`src/rtl/mult8x8_sequencer.sv`:
```
// Control FSM for an 8x8 sequential multiplier built from four 4x4 partial products.
// Drives nibble/shift selects and accumulator control; reports progress as a 3-bit state code.
`timescale 1ns/1ps
module mult8x8_sequencer #(
    parameter bit ERR_ON_RESTART = 1'b1
) (
    input  logic       clk,
    input  logic       reset_n,
    input  logic       start,
    output logic [1:0] input_sel,
    output logic [1:0] shift_sel,
    output logic       accum_en,
    output logic       accum_clr,
    output logic [2:0] state_out,
    output logic       busy,
    output logic       done_flag,
    output logic       err_flag
);

    typedef enum logic [2:0] {
        S_IDLE = 3'b000,
        S_LSB  = 3'b001,
        S_MID  = 3'b010,
        S_MSB  = 3'b011,
        S_DONE = 3'b100,
        S_ERR  = 3'b101
    } state_t;

    state_t     state_reg, state_next;
    logic [1:0] count_reg, count_next;
    logic       start_q_reg;

    logic [1:0] input_sel_reg, input_sel_next;
    logic [1:0] shift_sel_reg, shift_sel_next;
    logic       accum_en_reg, accum_en_next;
    logic       busy_reg, busy_next;
    logic       done_reg, done_next;
    logic       err_reg, err_next;

    logic       start_pulse;
    logic       in_run;

    // Gated by reset_n so accum_clr stays low while reset is held.
    assign start_pulse = start & ~start_q_reg & reset_n;
    assign in_run      = (state_reg == S_LSB) || (state_reg == S_MID) || (state_reg == S_MSB);
    assign accum_clr   = start_pulse && (!in_run || !ERR_ON_RESTART);

    always_comb begin
        state_next = state_reg;
        count_next = count_reg;
        if (in_run && start_pulse) begin
            state_next = ERR_ON_RESTART ? S_ERR : S_LSB;
            count_next = 2'd0;
        end else begin
            case (state_reg)
                S_IDLE, S_DONE, S_ERR: begin
                    if (start_pulse) begin
                        state_next = S_LSB;
                        count_next = 2'd0;
                    end
                end
                S_LSB: begin
                    state_next = S_MID;
                    count_next = 2'd1;
                end
                S_MID: begin
                    if (count_reg == 2'd1) begin
                        state_next = S_MID;
                        count_next = 2'd2;
                    end else begin
                        state_next = S_MSB;
                        count_next = 2'd3;
                    end
                end
                S_MSB: begin
                    state_next = S_DONE;
                    count_next = 2'd0;
                end
                default: begin
                    state_next = S_IDLE;
                    count_next = 2'd0;
                end
            endcase
        end
    end

    // Moore outputs are decoded from the next state so they appear registered alongside it.
    always_comb begin
        input_sel_next = 2'b00;
        shift_sel_next = 2'b00;
        accum_en_next  = 1'b0;
        busy_next      = 1'b0;
        done_next      = 1'b0;
        err_next       = 1'b0;
        case (state_next)
            S_LSB: begin
                accum_en_next = 1'b1;
                busy_next     = 1'b1;
            end
            S_MID: begin
                input_sel_next = (count_next == 2'd1) ? 2'b01 : 2'b10;
                shift_sel_next = 2'b01;
                accum_en_next  = 1'b1;
                busy_next      = 1'b1;
            end
            S_MSB: begin
                input_sel_next = 2'b11;
                shift_sel_next = 2'b10;
                accum_en_next  = 1'b1;
                busy_next      = 1'b1;
            end
            S_DONE:  done_next = 1'b1;
            S_ERR:   err_next  = 1'b1;
            default: ;
        endcase
    end

    always_ff @(posedge clk or negedge reset_n) begin
        if (!reset_n) begin
            state_reg     <= S_IDLE;
            count_reg     <= 2'd0;
            start_q_reg   <= 1'b0;
            input_sel_reg <= 2'b00;
            shift_sel_reg <= 2'b00;
            accum_en_reg  <= 1'b0;
            busy_reg      <= 1'b0;
            done_reg      <= 1'b0;
            err_reg       <= 1'b0;
        end else begin
            state_reg     <= state_next;
            count_reg     <= count_next;
            start_q_reg   <= start;
            input_sel_reg <= input_sel_next;
            shift_sel_reg <= shift_sel_next;
            accum_en_reg  <= accum_en_next;
            busy_reg      <= busy_next;
            done_reg      <= done_next;
            err_reg       <= err_next;
        end
    end

    assign input_sel = input_sel_reg;
    assign shift_sel = shift_sel_reg;
    assign accum_en  = accum_en_reg;
    assign state_out = state_reg;
    assign busy      = busy_reg;
    assign done_flag = done_reg;
    assign err_flag  = err_reg;

endmodule

```
`config.mk`:
```
export PLATFORM = asap7
export DESIGN_NAME = mult8x8_sequencer
export DESIGN_NICKNAME = d
export VERILOG_FILES = /design/src/rtl/mult8x8_sequencer.sv
export SDC_FILE = /design/constraint.sdc
export NUM_CORES = 1
export LEC_CHECK = 0
export ABC_CLOCK_PERIOD_IN_PS = 305
export BUFFER_PORTS_ARGS = -buffer_cell BUFx2_ASAP7_75t_R
export CAP_MARGIN = 40
export CORE_MARGIN = 1
export CORE_UTILIZATION = 53
export CORNER = WC
export DETAILED_ROUTE_END_ITERATION = 7
export PLACE_DENSITY = 0.79
export SLEW_MARGIN = 10
export SYNTH_ARGS = -nofsm -noshare
export SYNTH_HDL_FRONTEND = slang
export SYNTH_SLANG_ARGS = --single-unit
```
`constraint.sdc`:
```
# times in ps, capacitances in fF
create_clock -name clk -period 305 [get_ports clk]
set_input_delay 30.5 -clock clk [delete_from_list [all_inputs] [get_ports clk]]
set_output_delay 30.5 -clock clk [all_outputs]
set_load 1 [all_outputs]
```
`asap7_excerpts/config.mk`:
```
# From asap7/config.mk (excerpt)
# The design's config.mk overrides what is set with ?=.
export DONT_USE_CELLS          = *x1p*_ASAP7* *xp*_ASAP7*
export DONT_USE_CELLS          += SDF* ICG*
export PLACE_DENSITY ?= 0.60
export MIN_ROUTING_LAYER       ?= M2
export MIN_CLK_ROUTING_LAYER   ?= M4
export MAX_ROUTING_LAYER       ?= M7
```
`asap7_excerpts/tech.lef`:
```
# From asap7/lef/asap7_tech_1x_201209.lef (excerpt)
LAYER M2
  TYPE ROUTING ;
  DIRECTION HORIZONTAL ;
  WIDTH 0.018 ;
  PITCH 0.045 0.036 ;
END M2
LAYER M3
  TYPE ROUTING ;
  DIRECTION VERTICAL ;
  PITCH 0.036 ;
  WIDTH 0.018 ;
END M3
LAYER M4
  TYPE ROUTING ;
  DIRECTION HORIZONTAL ;
  PITCH 0.048 ;
  WIDTH 0.024 ;
END M4
LAYER M5
  TYPE ROUTING ;
  DIRECTION VERTICAL ;
  PITCH 0.048 ;
  WIDTH 0.024 ;
END M5
LAYER M6
  TYPE ROUTING ;
  DIRECTION HORIZONTAL ;
  PITCH 0.064 ;
  WIDTH 0.032 ;
END M6
LAYER M7
  TYPE ROUTING ;
  DIRECTION VERTICAL ;
  PITCH 0.064 ;
  WIDTH 0.032 ;
  TYPE ROUTING ;
  DIRECTION VERTICAL ;
END M7
# From asap7/lef/asap7sc7p5t_28_R_1x_220121a.lef (excerpt)
SITE asap7sc7p5t
  CLASS CORE ;
  SIZE 0.054 BY 0.270 ;
END asap7sc7p5t
```
`asap7_excerpts/setRC.tcl`:
```
# From asap7/setRC.tcl (excerpt)
# Resistance in kohm and capacitance in fF, per um of wire. Final timing uses extracted values instead.
set_layer_rc -layer M2 -resistance 4.62311E-02 -capacitance 1.84542E-01
set_layer_rc -layer M3 -resistance 3.63251E-02 -capacitance 1.53955E-01
set_layer_rc -layer M4 -resistance 2.03083E-02 -capacitance 1.89434E-01
set_layer_rc -layer M5 -resistance 1.93005E-02 -capacitance 1.71593E-01
set_layer_rc -layer M6 -resistance 1.18619E-02 -capacitance 1.76146E-01
set_layer_rc -layer M7 -resistance 1.25311E-02 -capacitance 1.47030E-01
set_wire_rc -signal -resistance 3.23151E-02 -capacitance 1.73323E-01
set_wire_rc -clock -resistance 5.13971E-02 -capacitance 1.44549E-01
```
`asap7_excerpts/cells.lib`:
```
/* Excerpt of the cell library that the flow read, with its values unchanged. Cells: for some kinds
   of gate, the type with the most instances after synthesis of the first run. It also covers part
   of the worst setup path after layout of the first run. Delay tables are given for some arcs of
   that path, cut to the rows and columns near its slews and loads. Units and nominal conditions,
   the same in each file, are given once. Other cells, attributes and tables are omitted. */
/* asap7/lib/NLDM/asap7sc7p5t_AO_RVT_SS_nldm_211120.lib.gz */
library (asap7sc7p5t_AO_RVT_SS_nldm_211120) {
  delay_model : table_lookup;
  capacitive_load_unit (1,ff);
  leakage_power_unit : "1pW";
  time_unit : "1ps";
  voltage_unit : "1V";
  nom_temperature : 100;
  nom_voltage : 0.63;
  operating_conditions (PVT_0P63V_100C) {
    process : 1;
    temperature : 100;
    voltage : 0.63;
  }
  cell (AO21x1_ASAP7_75t_R) {
    area : 0.08748;
    leakage_power () {
      value : 1595.57;
    }
    pin (Y) {
      direction : output;
      function : "(A1 * A2) + (B)";
    }
    pin (A1) {
      direction : input;
      capacitance : 0.514506;
      rise_capacitance : 0.514506;
      fall_capacitance : 0.50706;
    }
    pin (A2) {
      direction : input;
      capacitance : 0.528252;
      rise_capacitance : 0.528014;
      fall_capacitance : 0.528252;
    }
    pin (B) {
      direction : input;
      capacitance : 0.529141;
      rise_capacitance : 0.525341;
      fall_capacitance : 0.529141;
    }
  }
}
/* asap7/lib/NLDM/asap7sc7p5t_INVBUF_RVT_SS_nldm_220122.lib.gz */
library (asap7sc7p5t_INVBUF_RVT_SS_nldm_211120) {
  lu_table_template (delay_template_7x7_x1) {
    variable_1 : input_net_transition;
    variable_2 : total_output_net_capacitance;
  }
  cell (BUFx3_ASAP7_75t_R) {
    area : 0.08748;
    pin (Y) {
      direction : output;
      function : "A";
      timing () {
        related_pin : "A";
        timing_sense : positive_unate;
        timing_type : combinational;
        cell_fall (delay_template_7x7_x1) {
          index_1 ("10, 20");
          index_2 ("1.44, 2.88");
          values ( \
            "26.432, 29.8185", \
            "30.0864, 33.4763" \
          );
        }
      }
    }
    pin (A) {
      direction : input;
      capacitance : 0.587707;
      rise_capacitance : 0.587656;
      fall_capacitance : 0.587707;
    }
  }
  cell (INVx1_ASAP7_75t_R) {
    area : 0.04374;
    leakage_power () {
      value : 707.158;
    }
    pin (Y) {
      direction : output;
      function : "!A";
    }
    pin (A) {
      direction : input;
      capacitance : 0.578766;
      rise_capacitance : 0.578766;
      fall_capacitance : 0.578112;
    }
  }
  cell (INVx5_ASAP7_75t_R) {
    area : 0.10206;
    pin (Y) {
      direction : output;
      function : "!A";
      timing () {
        related_pin : "A";
        timing_sense : negative_unate;
        timing_type : combinational;
        cell_fall (delay_template_7x7_x1) {
          index_1 ("40, 80");
          index_2 ("2.88, 5.76");
          values ( \
            "15.9376, 21.0654", \
            "21.3861, 28.4184" \
          );
        }
      }
    }
    pin (A) {
      direction : input;
      capacitance : 2.69779;
      rise_capacitance : 2.69779;
      fall_capacitance : 2.69494;
    }
  }
}
/* asap7/lib/NLDM/asap7sc7p5t_SEQ_RVT_SS_nldm_220123.lib */
library (asap7sc7p5t_SEQ_RVT_SS_nldm_220123) {
  lu_table_template (delay_template_7x7) {
    variable_1 : input_net_transition;
    variable_2 : total_output_net_capacitance;
  }
  cell (DFFASRHQNx1_ASAP7_75t_R) {
    area : 0.37908;
    leakage_power () {
      value : 4004.39;
    }
    pin (QN) {
      direction : output;
      function : "IQN";
      timing () {
        related_pin : "CLK";
        timing_sense : non_unate;
        timing_type : rising_edge;
        cell_rise (delay_template_7x7) {
          index_1 ("10, 20, 40, 80");
          index_2 ("2.88, 5.76");
          values ( \
            "98.8772, 121.191", \
            "102.605, 124.919", \
            "109.524, 131.846", \
            "120.426, 142.748" \
          );
        }
      }
    }
    pin (CLK) {
      direction : input;
      capacitance : 0.433982;
      rise_capacitance : 0.433982;
      fall_capacitance : 0.433396;
    }
    pin (D) {
      direction : input;
      capacitance : 0.527811;
      rise_capacitance : 0.527811;
      fall_capacitance : 0.521693;
    }
    pin (RESETN) {
      direction : input;
      capacitance : 0.704025;
      rise_capacitance : 0.704025;
      fall_capacitance : 0.701066;
    }
    pin (SETN) {
      direction : input;
      capacitance : 1.02641;
      rise_capacitance : 1.02641;
      fall_capacitance : 1.0259;
    }
    ff (IQN,IQNN) {
      clear : "!SETN";
      clocked_on : "CLK";
      next_state : "!D";
      preset : "!RESETN";
    }
  }
}
/* asap7/lib/NLDM/asap7sc7p5t_SIMPLE_RVT_SS_nldm_211120.lib.gz */
library (asap7sc7p5t_SIMPLE_RVT_SS_nldm_211120) {
  lu_table_template (delay_template_7x7_x1) {
    variable_1 : input_net_transition;
    variable_2 : total_output_net_capacitance;
  }
  cell (AND2x2_ASAP7_75t_R) {
    area : 0.08748;
    pin (Y) {
      direction : output;
      function : "(A * B)";
      timing () {
        related_pin : "B";
        timing_sense : positive_unate;
        timing_type : combinational;
        cell_fall (delay_template_7x7_x1) {
          index_1 ("10, 20, 40, 80");
          index_2 ("1.44, 2.88, 5.76");
          values ( \
            "30.1334, 34.8366, 42.7967", \
            "33.7086, 38.4094, 46.3877", \
            "40.9098, 45.5245, 53.4123", \
            "52.0512, 57.0897, 65.2995" \
          );
        }
      }
    }
    pin (A) {
      direction : input;
      capacitance : 0.447496;
      rise_capacitance : 0.447496;
      fall_capacitance : 0.437154;
    }
    pin (B) {
      direction : input;
      capacitance : 0.490388;
      rise_capacitance : 0.489888;
      fall_capacitance : 0.490388;
    }
  }
  cell (AND3x1_ASAP7_75t_R) {
    area : 0.08748;
    leakage_power () {
      value : 1507.8;
    }
    pin (Y) {
      direction : output;
      function : "(A * B * C)";
    }
    pin (A) {
      direction : input;
      capacitance : 0.548668;
      rise_capacitance : 0.547046;
      fall_capacitance : 0.548668;
    }
    pin (B) {
      direction : input;
      capacitance : 0.511133;
      rise_capacitance : 0.511133;
      fall_capacitance : 0.501984;
    }
    pin (C) {
      direction : input;
      capacitance : 0.510343;
      rise_capacitance : 0.510343;
      fall_capacitance : 0.499426;
    }
  }
  cell (NAND2x1_ASAP7_75t_R) {
    area : 0.08748;
    leakage_power () {
      value : 1019.9;
    }
    pin (Y) {
      direction : output;
      function : "(!A) + (!B)";
    }
    pin (A) {
      direction : input;
      capacitance : 0.924899;
      rise_capacitance : 0.924899;
      fall_capacitance : 0.89242;
    }
    pin (B) {
      direction : input;
      capacitance : 0.924444;
      rise_capacitance : 0.924352;
      fall_capacitance : 0.924444;
    }
  }
}
```
Word level (Yosys, flattened, before mapping)
Index checks and enable logic that the tools add are counted.
W data, S select, Z words.
Operators by class
  add/subtract/negate cells: 0
  multipliers: 0
  div/mod/pow operators: 0
  magnitude comparators: 0
  equal/unequal tests: 12
  shift-type cells: 0
  multiplexer cells: 14
  bitwise operators: 3
  reductions and logical operators: 8
Operators with widths (count)
  $eq A3 B2 Y1 const B: 4
  $eq A3 B3 Y1 const B: 4
  $pmux W3 S4: 1
  $pmux W2 S2: 2
  $eq A3 B1 Y1 const B: 2
  $mux W2: 3
  $mux W3: 2
  $pmux W2 S3: 1
  $reduce_or A3 Y1: 2
  $mux W1: 5
  $eq A2 B1 Y1 const B: 2
  $logic_not A3 Y1: 1
  $and A1 B1 Y1: 2
  $logic_and A1 B1 Y1: 2
  $logic_or A1 B1 Y1: 2
  $logic_not A1 Y1: 1
  $not A1 Y1: 1
Word-level totals
  register bits: 13
  latch bits: 0
  bits in writable memories: 0
  bits in read-only memories: 0
  input port bits: 3
  output and inout bits: 12
  logic and storage cells: 45
  memories kept: 0

Depth between registers and ports, before layout
Gate-level depths: netlist of the first run.
  depth after elaboration: 9
  mapped depth: 5
  gate-level depth less buffers: 4

Worst setup path before layout of the first run
No wires, ideal clock.
  path type: register to register
  start point: register state_reg[0] (netlist: state_out[0])
  end point: register busy_reg (netlist: busy)
  setup time: 34.1 ps
  data arrival time: 247.3 ps
  data required time: 270.9 ps
  slack: 23.6 ps
  cell stages (with the launch flop): 5
  buffers on the path: 0
  clock period less this slack: 281.4 ps
  path through: DFFASRHQNx1 > INVx2 > NAND2x1 > AND2x2 > AO21x2
On the way
  word-level cells in the longest chain between the ends: 8
  elaborated cells on any way between the ends: 18
  classes of those cells: eq/ne: 8; mux: 4; reduce/logical: 6
RTL lines
  start, declared: RTL line 29  | state_t state_reg, state_next;
  start signal, assigned: RTL line 130  | state_reg <= state_next;
  parallel branches: the longest is 4 deep, another holds $pmux W3 S4
  $mux W3 *: RTL line 51  | if (in_run && start_pulse) begin
  $eq A3 B2 Y1 / $eq A3 B1 Y1 (equally long branches)
  $reduce_or A3 Y1 (no source line) *
  $mux W1 *
  named net accum_en_next: RTL line 35  | logic accum_en_reg, accum_en_next;
  end signal, assigned: RTL line 136  | busy_reg <= busy_next;
  end, declared: RTL line 36  | logic busy_reg, busy_next;
Mark *: on every way through the listed nets, which the timed path passes.

Worst setup path in the final report of the first run
  start point: register state_reg[2] (netlist: state_out[2])
  end point: output accum_clr
On the way
  word-level cells in the longest chain between the ends: 5
  elaborated cells on any way between the ends: 7
  classes of those cells: eq/ne: 3; reduce/logical: 4
RTL lines
  $eq A3 B1 Y1 / $eq A3 B2 Y1 (equally long branches): RTL line 45  | assign in_run = (state_reg == S_LSB) || (state_reg == S_MID) || (state_reg == S_MSB);
  $logic_or A1 B1 Y1: RTL line 45
  $logic_or A1 B1 Y1 *: RTL line 45
  $logic_not A1 Y1 *: RTL line 46  | assign accum_clr = start_pulse && (!in_run || !ERR_ON_RESTART);
  $logic_and A1 B1 Y1 *: RTL line 46
  end, declared: RTL line 13  | output logic accum_clr,
Every way passes the cells marked *; elsewhere a longest branch is shown, timed or not.

Cells and area after synthesis of the first run, for the excerpt's cell types
Cells by type
  DFFASRHQNx1: count 13, total area 4.928 um^2
  INVx1: count 8, total area 0.350 um^2
  AND3x1: count 5, total area 0.437 um^2
  NAND2x1: count 5, total area 0.437 um^2
  AO21x1: count 4, total area 0.350 um^2
  AND2x2: count 2, total area 0.175 um^2
  INVx5: count 1, total area 0.102 um^2
  other types (20): count 23, total area 3.003 um^2
  all cells: count 61, total area 9.783 um^2

Worst setup path after layout of the first run, arc by arc
With extracted wires. A load is pins plus wire; the timer also models wire resistance, so a delay can differ from the table's value at that load.
Start of the path
  path type: register to output
  launch clock arrival: 59.6 ps
Arc by arc
  DFFASRHQNx1: pins CLK -> QN, edges rise -> rise, input wire delay 0.0 ps, input transition 33.1 ps, load capacitance 3.35 fF, arc delay 110.7 ps
  INVx5: pins A -> Y, edges rise -> fall, input wire delay 0.3 ps, input transition 69.6 ps, load capacitance 1.42 fF, arc delay 16.6 ps
  AO21x1: pins B -> Y, edges fall -> fall, input wire delay 0.1 ps, input transition 17.5 ps, load capacitance 1.13 fF, arc delay 37.0 ps
  AND2x2: pins B -> Y, edges fall -> fall, input wire delay 0.0 ps, input transition 20.1 ps, load capacitance 0.86 fF, arc delay 31.8 ps
  BUFx3: pins A -> Y, edges fall -> fall, input wire delay 0.1 ps, input transition 13.1 ps, load capacitance 1.41 fF, arc delay 27.5 ps
End of the path
  data arrival time: 283.9 ps
  data required time: 274.5 ps
  slack: -9.4 ps

==> out/qor.txt, run 1 <==
post-route cell area = 13.21 um2
startpoint types = flop
Worst Max-Slew Pin Slew = 74.25 ps
vias per cell = 5.316
Setup CP Type = flop to output pin
initial core utilization = 56.62%
largest net degree at the start of global routing = 12
Remaining DRCs = 0
outcome = finished with violations
Max-slew headroom = 76.80%
I/O pins = 15
Vias = 707
Reg2Reg Setup Slack = -3 ps
Final Hold Viols = 0
Critical Path Sink = accum_clr
sequential share of the synthesized area = 50.37%
Worst Reg-to-Reg Cells = 5
clk sink count = 13
CTS tree = done
failing checks = setup timing
Largest register FFs = 3
routed len/inst = 1.331 um
Critical Path Fanout Max = 2
Synth Register Bits = 13
slack of the critical path = -9.397 ps
DRT antenna net count = 0
Max-Cap Viols = 0
row cnt = 15
Synth Area per Inst = 0.1604 um2
Final #Nets = 107
n_diodes = 0
GRT Total Usage = 5.849%
H-tree Lvls = 1
Worst Hold Class = input port to asynchronous set/reset pin
P&R area growth vs syn = 35.03%
CP Capture Type = output pin
via count of the first global-routing pass = 655
period utilization = 103.1%
DR iter-0 viols = 13
final WL = 177 um
dpl cell area = 12.03 um2
RSZ-0062 raised after global routing = true
Synth top area share = 50.37%
CTS max path bufs = 2
Vert. Die Dim = 6.296 um
DR pass1 iterations = 2
CTS buffer count = 3
M3 routed WL = 83 um
core area = 17.28 um2
HPWL Detailed = 120 um
post-layout min period = 314.4 ps
power per cell area = 15370 nW/um2
Syn Std Cell Area = 9.783 um2
maximum vdd drop = 0.004851 V
DIE WIDTH = 6.296 um
Clk Latency, worst-skew pair = 61 ps
Mapped Cells = 61
die area = 39.64 um2
share of cells above drive strength 1 = 47.57%
total grt overflow = 0
Syn. warnings = 1
leading area contributor after synthesis = DFFASRHQNx1
clk_skew = 4.783 ps
Distinct cells, synth = 27
gpl congestion = 0.4941
CP required = 275 ps
final non-filler cell total = 133
endpoints failing setup = 3
RR Startpoint = state_out[1]$_DFF_PN0_
Port-buffer cells = 14
CTS root buf = BUFx2
final core utilization = 76.46%
fin. max-slew vios = 0
wire length on M2 = 56 um
Clock Pin Slew Worst Setup and Hold Paths = 35 ps
first-pass GRT wire length = 293 um
placed insts = 117
RR Endpoint = shift_sel[1]$_DFF_PN0_
Critical Path Start = state_out[2]$_DFF_PN0_
Leak Pwr = 129.1 nW
Worst Path Arrival = 284 ps
Highest Clock Rate = 3181 MHz
largest cells by area after synthesis = DFFASRHQNx1 50%, AND3x1 4.5%, NAND2x1 4.5%
routed wl M4 = 26 um
per-layer routing:
layer | track usage [%] | share of wire (%) | vias to the layer above
M7 | 0 | 0 | -
M6 | 0 | 0 | 0
M5 | 4.320 | 6.2 | 0
M4 | 2.474 | 15 | 11
M3 | 10.95 | 47 | 60
M2 | 11.22 | 32 | 374
M1 | - | - | 262
worst min-delay path by stage:
| stage | start | cells past startpoint | endpoint |
|---|---|---|---|
| 6_report | reset_n | 3 | shift_sel[1]$_DFF_PN0_ |
| 5_1_grt | reset_n | 3 | shift_sel[1]$_DFF_PN0_ |
| 3_5_place_dp | reset_n | 1 | input_sel[1]$_DFF_PN0_ |
| 4_1_cts | start | 2 | start_q_reg$_DFF_PN0_ |
| 2_1_floorplan | reset_n | 0 | busy$_DFF_PN0_ |
| 3_3_place_gp | reset_n | 1 | shift_sel[1]$_DFF_PN0_ |
layout make-up:
| type | instances | area, um2 |
|---|---|---|
| well taps | 30 | 0.8748 |
| fillers | 80 | 4.068 |
| repair buffers | 29 | 2.202 |
| multi-input cells | 33 | 3.703 |
| flip-flops and latches | 13 | 4.928 |
| clock buffers | 4 | 0.2916 |
| tie cells | 13 | 0.5686 |
| inverters | 11 | 0.6415 |
worst max-delay path: stages, from the launching register on:
cell,delay (ps)
DFFASRHQNx1,111
INVx5,17
AO21x1,37
AND2x2,32
BUFx3,27
cells by family after synthesis:
family / after synthesis / synth area share (%)
AND/OR/NAND/NOR: 21 / 23.85
buffers and inverters: 14 / 11.33
flip-flops: 13 / 50.37
AO/OA/AOI/OAI: 11 / 12.22
XOR/XNOR: 1 / 1.788
other: 1 / 0.4471
cell usage in the layout (no fill, tap or decap), types with 2 or more instances in the layout:
cell type    synthesis  final
BUFx2                1     29
DFFASRHQNx1         13     13
TIEHIx1              1     13
INVx1                8      8
AND3x1               5      5
NAND2x1              5      5
AO21x1               4      4
OA21x2               3      3
BUFx3                0      3
AND2x4               2      2
AND2x2               2      2
what timing repair did:
action	4_1_cts	5_1_grt
resized for setup	2	1
setup buffers	8	1
endpoints found under the setup margin	3	9
hold endpoints to repair	3	1
hold buffers	3	1
cell usage after synthesis:
master and number:
AND2x2 2, AND2x4 2, AND3x1 5, AND3x2 1
AND3x4 1, AND4x1 1, AND4x2 1, AO21x1 4
AO21x2 1, AO22x2 1, AOI211x1 1, AOI21x1 1
BUFx12f 1, BUFx2 1, BUFx6f 1, DFFASRHQNx1 13
INVx1 8, INVx2 1, INVx5 1, INVx6 1
NAND2x1 5, NAND3x2 1, NOR2x1 1, OA21x2 3
OR3x1 1, TIEHIx1 1, XOR2x1 1
per-stage QoR:
stage               power, mW  setup slack [ps]  TNS [ps]  hold slack, ps
finish                 0.2031            -9.397    -13.54           12.16
floorplan              0.1508             23.61         0           2.252
global placement       0.1671             15.14         0           28.59
CTS                    0.2029            -12.92    -39.61           1.980
global route           0.2096            -19.13    -50.69           13.16
detailed placement     0.1683             5.651         0           28.67
report_power, final:
group / total (mW) / internal [mW] / switching, mW / leakage [nW]
clock: 0.0222 / 0.0103 / 0.0119 / 3.77
sequential: 0.0653 / 0.0567 / 0.00865 / 28.1
combinational: 0.115 / 0.0622 / 0.0532 / 97.2
total: 0.203 / 0.129 / 0.0738 / 129
No activity file was read; power rests on OpenSTA's default activity.
==> run 2: changes to the inputs <==
ABC_CLOCK_PERIOD_IN_PS = 330   (was 305)
CELL_PAD_IN_SITES_DETAIL_PLACEMENT = 1   (was default)
CELL_PAD_IN_SITES_GLOBAL_PLACEMENT = 2   (was default)
CORE_ASPECT_RATIO = 1.4   (was default)
CORE_UTILIZATION = 36   (was 53)
CTS_BUF_LIST = BUFx16f_ASAP7_75t_R   (was default)
clock period = 330 ps   (was 305 ps; I/O delays follow)
==> run 2 against run 1 <==
  * Critical path depth did not move
  * Setup slack improved by 20 ps
  * Largest power group unchanged
  * Sequential share of layout area fell by 1.5 points
  * Highest routed layer unchanged
  * Largest cell class unchanged
  * Sequential cell count did not move
  * The flow now finishes without violations
  * Total power rose by 10%
==> out/qor.txt, run 2 (synthesis results as in run 1) <==
die area = 52.31 um2
CTS root buf = BUFx16f
commonest non-fill, non-tap cell in the layout = BUFx2
final core utilization = 52.92%
I/O pins = 15
wire length on M2 = 60 um
Clock Pin Slew Worst Setup and Hold Paths = 12 ps
final WL = 175 um
M3 routed WL = 97 um
DRT antenna net count = 0
Worst Max-Slew Pin Slew = 79.44 ps
first-pass GRT wire length = 310 um
CP max stage cell = DFFASRHQNx1
placed insts = 131
fillcell total = 173
outcome = finished, final reports clean
share of cells above drive strength 1 = 43.16%
gpl congestion = 0.4960
crit-path cells = BUFx6f > AO21x1 > AND2x2 > BUFx2
RSZ-0062 raised after global routing = false
total grt overflow = 0
via count of the first global-routing pass = 656
Place WS = 19.63 ps
Clk Latency, worst-skew pair = 48 ps
hold_ws = 2.457 ps
slack of the critical path = 10.49 ps
CTS max path bufs = 2
most frequent cells in the layout = 19 x BUFx2, 13 x DFFASRHQNx1, 13 x TIEHIx1, 9 x INVx1, 5 x NAND2x1
routed len/inst = 1.259 um
largest net degree at the start of global routing = 13
CTS tree = done
CTS buffer count = 3
row cnt = 22
Port-buffer cells = 14
clk sink count = 13
Leak Pwr = 138.7 nW
clk_skew = 1.214 ps
n_diodes = 0
Vert. Die Dim = 8.167 um
H-tree Lvls = 1
HPWL Detailed = 139.5 um
Highest Clock Rate = 3130 MHz
post-layout min period = 319.5 ps
power per cell area = 16260 nW/um2
GRT Total Usage = 4.682%
initial core utilization = 37.65%
Critical Path Fanout Max = 10
Max-slew headroom = 75.18%
vias per cell = 4.576
maximum vdd drop = 0.005979 V
post-route cell area = 13.75 um2
final non-filler cell total = 139
CP Capture Type = output pin
DR iter-0 viols = 4
Setup CP Type = flop to output pin
Worst Path Arrival = 287 ps
Remaining DRCs = 0
DR pass1 iterations = 3
dpl cell area = 12.36 um2
core area = 25.98 um2
Max-Cap Viols = 0
Vias = 636
setup tns final = 0 ps
P&R area growth vs syn = 40.54%
startpoint types = flop
Worst Hold Class = input port to asynchronous set/reset pin
Final Hold Viols = 0
DIE WIDTH = 6.405 um
CP required = 297 ps
Largest register FFs = 3
fin. max-slew vios = 0
Pwr Total = 0.2235 mW
endpoints failing setup = 0
routed wl M4 = 10 um
period utilization = 96.82%
Final #Nets = 99
max incr delay on CP = 91 ps
==> run 2: changes by cell type in the layout (fill, tap and decap cells not counted), sizes merged <==
| cell | change |
|---|---|
| BUF | -9 |
| INV | +1 |
==> run 2: area by class of cell <==
type                            instances  area, um2  area share [%]
Clock buffer                            3     0.9623           6.999
Clock inverter                          1    0.04374          0.3181
Inverter                               11     0.6269           4.560
Multi-Input combinational cell         33      3.718           27.04
Sequential cell                        13      4.928           35.84
Tap cell                               44      1.283           9.332
Tie cell                               13     0.5686           4.136
Timing Repair Buffer                   21      1.618           11.77
==> run 2: timing repair <==
item / 4_1_cts / 5_1_grt
setup endpoints to repair: 1 / 1
hold buffers: 2 / 0
setup buffers: 1 / 1
gates resized for setup: 1 / 2
endpoints found under the hold margin: 2 / 0
==> run 2: where the power goes <==
| part | switching [mW] | internal (mW) | total [mW] |
|---|---|---|---|
| combinational | 0.0461 | 0.0516 | 0.0977 |
| clock | 0.0151 | 0.0494 | 0.0646 |
| sequential | 0.00834 | 0.0528 | 0.0612 |
==> run 2: critical path: cells and delay by family, from the launching register on <==
family	cells	cell delay (ps)
flip-flops	1	91
AND/OR/NAND/NOR	1	33
AO/OA/AOI/OAI	1	42
buffers and inverters	2	72
==> run 2: worst paths after layout <==
check / start / end / slack (ps) / cells after the start
worst max-delay path: state_out[1]$_DFF_PN0_ / accum_clr / 10 / 4
worst min-delay path: reset_n / err_flag$_DFF_PN0_ / 2 / 2
worst max register to register: state_out[2]$_DFF_PN0_ / count_reg[0]$_DFF_PN0_ / 22 / 4
worst min register to register: count_reg[0]$_DFF_PN0_ / count_reg[0]$_DFF_PN0_ / 121 / 2
max in group asynchronous: reset_n / start_q_reg$_DFF_PN0_ / 246 / 3
min in group clk: start / start_q_reg$_DFF_PN0_ / 24 / 2
==> run 2: routing by layer <==
| metal | global-route usage (%) | up-vias | part of all wire, % |
|---|---|---|---|
| M7 | 0 | - | 0 |
| M6 | 0 | 0 | 0 |
| M3 | 9.982 | 31 | 55 |
| M2 | 8.926 | 349 | 34 |
| M4 | 1.990 | 11 | 5.7 |
| M5 | 1.853 | 0 | 3.4 |
| M1 | - | 245 | - |
==> run 3: changes to the inputs <==
SETUP_SLACK_MARGIN = 50.0   (was default)
==> run 3 against run 2 <==
  * Die area did not move
  * Wire length rose by 11%
  * Maximum frequency rose by 5.5%
  * Critical endpoint unchanged
==> out/qor.txt, run 3 (synthesis results as in run 1) <==
Final #Nets = 108
Worst Hold Class = input port to asynchronous set/reset pin
Worst Reg-to-Reg Cells = 6
Vert. Die Dim = 8.167 um
I/O pins = 15
total grt overflow = 0
setup tns final = 0 ps
via count of the first global-routing pass = 697
power per cell area = 16470 nW/um2
Worst Path Arrival = 270 ps
first-pass GRT wire length = 329 um
Port-buffer cells = 14
commonest non-fill, non-tap cell in the layout = BUFx2
Largest register FFs = 3
Max-slew headroom = 74.15%
maximum vdd drop = 0.006810 V
DR iter-0 viols = 18
CTS max path bufs = 2
Clk Latency, worst-skew pair = 49 ps
clk sink count = 13
clk_skew = 1.398 ps
CP Capture Type = output pin
Remaining DRCs = 0
routed len/inst = 1.318 um
Highest Clock Rate = 3301 MHz
RSZ-0062 raised after global routing = true
outcome = finished, final reports clean
H-tree Lvls = 1
endpoints failing setup = 0
gpl congestion = 0.4706
n_diodes = 0
DRT antenna net count = 0
hold_ws = 2.645 ps
largest net degree at the start of global routing = 13
die area = 52.31 um2
fin. max-slew vios = 0
CTS root buf = BUFx16f
Critical Path Fanout Max = 3
row cnt = 22
startpoint types = flop
HPWL Detailed = 134.8 um
final WL = 195 um
Vias = 694
DR pass1 iterations = 2
Max-Cap Viols = 0
Reg2Reg Setup Slack = 29 ps
CTS tree = done
CTS buffer count = 3
Final Hold Viols = 0
vias per cell = 4.689
post-layout min period = 302.9 ps
most frequent cells in the layout = 20 x BUFx2, 13 x DFFASRHQNx1, 13 x TIEHIx1, 9 x INVx1
RR Startpoint = state_out[1]$_DFF_PN0_
CP required = 297 ps
Leak Pwr = 161.6 nW
Pwr Total = 0.2449 mW
share of cells above drive strength 1 = 49.04%
P&R area growth vs syn = 52.01%
initial core utilization = 37.65%
Worst Max-Slew Pin Slew = 82.70 ps
DIE WIDTH = 6.405 um
core area = 25.98 um2
Clock Pin Slew Worst Setup and Hold Paths = 12 ps
RR Endpoint = shift_sel[1]$_DFF_PN0_
GRT Total Usage = 5.246%
Setup CP Type = flop to output pin
period utilization = 91.80%
-- run 3: critical path, stage by stage, from the launching register on --
cell	delay, ps
DFFASRHQNx1	89
BUFx6f	36
AO21x1	37
AND2x2	33
BUFx3	26
-- run 3: worst max path at each step --
stage / startpoint / to / slack [ps] / cells after the start
after floorplan: state_out[1]$_DFF_PN0_ / shift_sel[1]$_DFF_PN0_ / 50 / 5
after global placement: state_out[2]$_DFF_PN0_ / count_reg[0]$_DFF_PN0_ / 24 / 3
after detailed placement: state_out[2]$_DFF_PN0_ / count_reg[0]$_DFF_PN0_ / 25 / 3
after CTS: state_out[1]$_DFF_PN0_ / accum_clr / 28 / 4
after global routing: state_out[1]$_DFF_PN0_ / accum_clr / 20 / 4
final: state_out[1]$_DFF_PN0_ / accum_clr / 27 / 4
-- run 3: layout make-up --
type                            instances  area [um2]
Sequential cell                        13       4.928
Tie cell                               13      0.5686
Inverter                               11      0.6853
Multi-Input combinational cell         33       3.776
Tap cell                               44       1.283
Fill cell                             194       11.11
Timing Repair Buffer                   30       2.624
Clock buffer                            3      0.9623
Clock inverter                          1     0.04374
-- run 3: timing repair --
action | in CTS | in global routing
hold buffers | 2 | 0
endpoints found under the hold margin | 2 | 0
setup buffers | 9 | 2
endpoints found under the setup margin | 10 | 15
resized for setup | 12 | 5
pin swaps | 5 | 3
-- run 3: stage by stage --
stage | setup WS (ps) | area [um2] | util, % | cells
global route | 20.26 | 14.87 | 57.24 | 148
global placement | 24.43 | 12.42 | 47.81 | 131
detailed placement | 24.84 | 12.42 | 47.81 | 131
floorplan | 50.20 | 10.37 | - | 73
CTS | 27.62 | 14.65 | 56.40 | 146
finish | 27.08 | 14.87 | 57.24 | 148
-- run 3: where the power goes --
| group | internal [mW] | switching [mW] |
|---|---|---|
| registers | 0.0528 | 0.00767 |
| clock network | 0.0494 | 0.0159 |
| logic | 0.0667 | 0.0522 |
-- run 3: per-layer routing --
metal | global-route usage, % | wire length, um | vias to the layer above
M1 | - | - | 263
M2 | 9.703 | 68 | 391
M3 | 10.99 | 106 | 28
M4 | 1.990 | 11 | 12
M5 | 2.901 | 9 | 0
M6 | 0 | 0 | 0
M7 | 0 | 0 | -
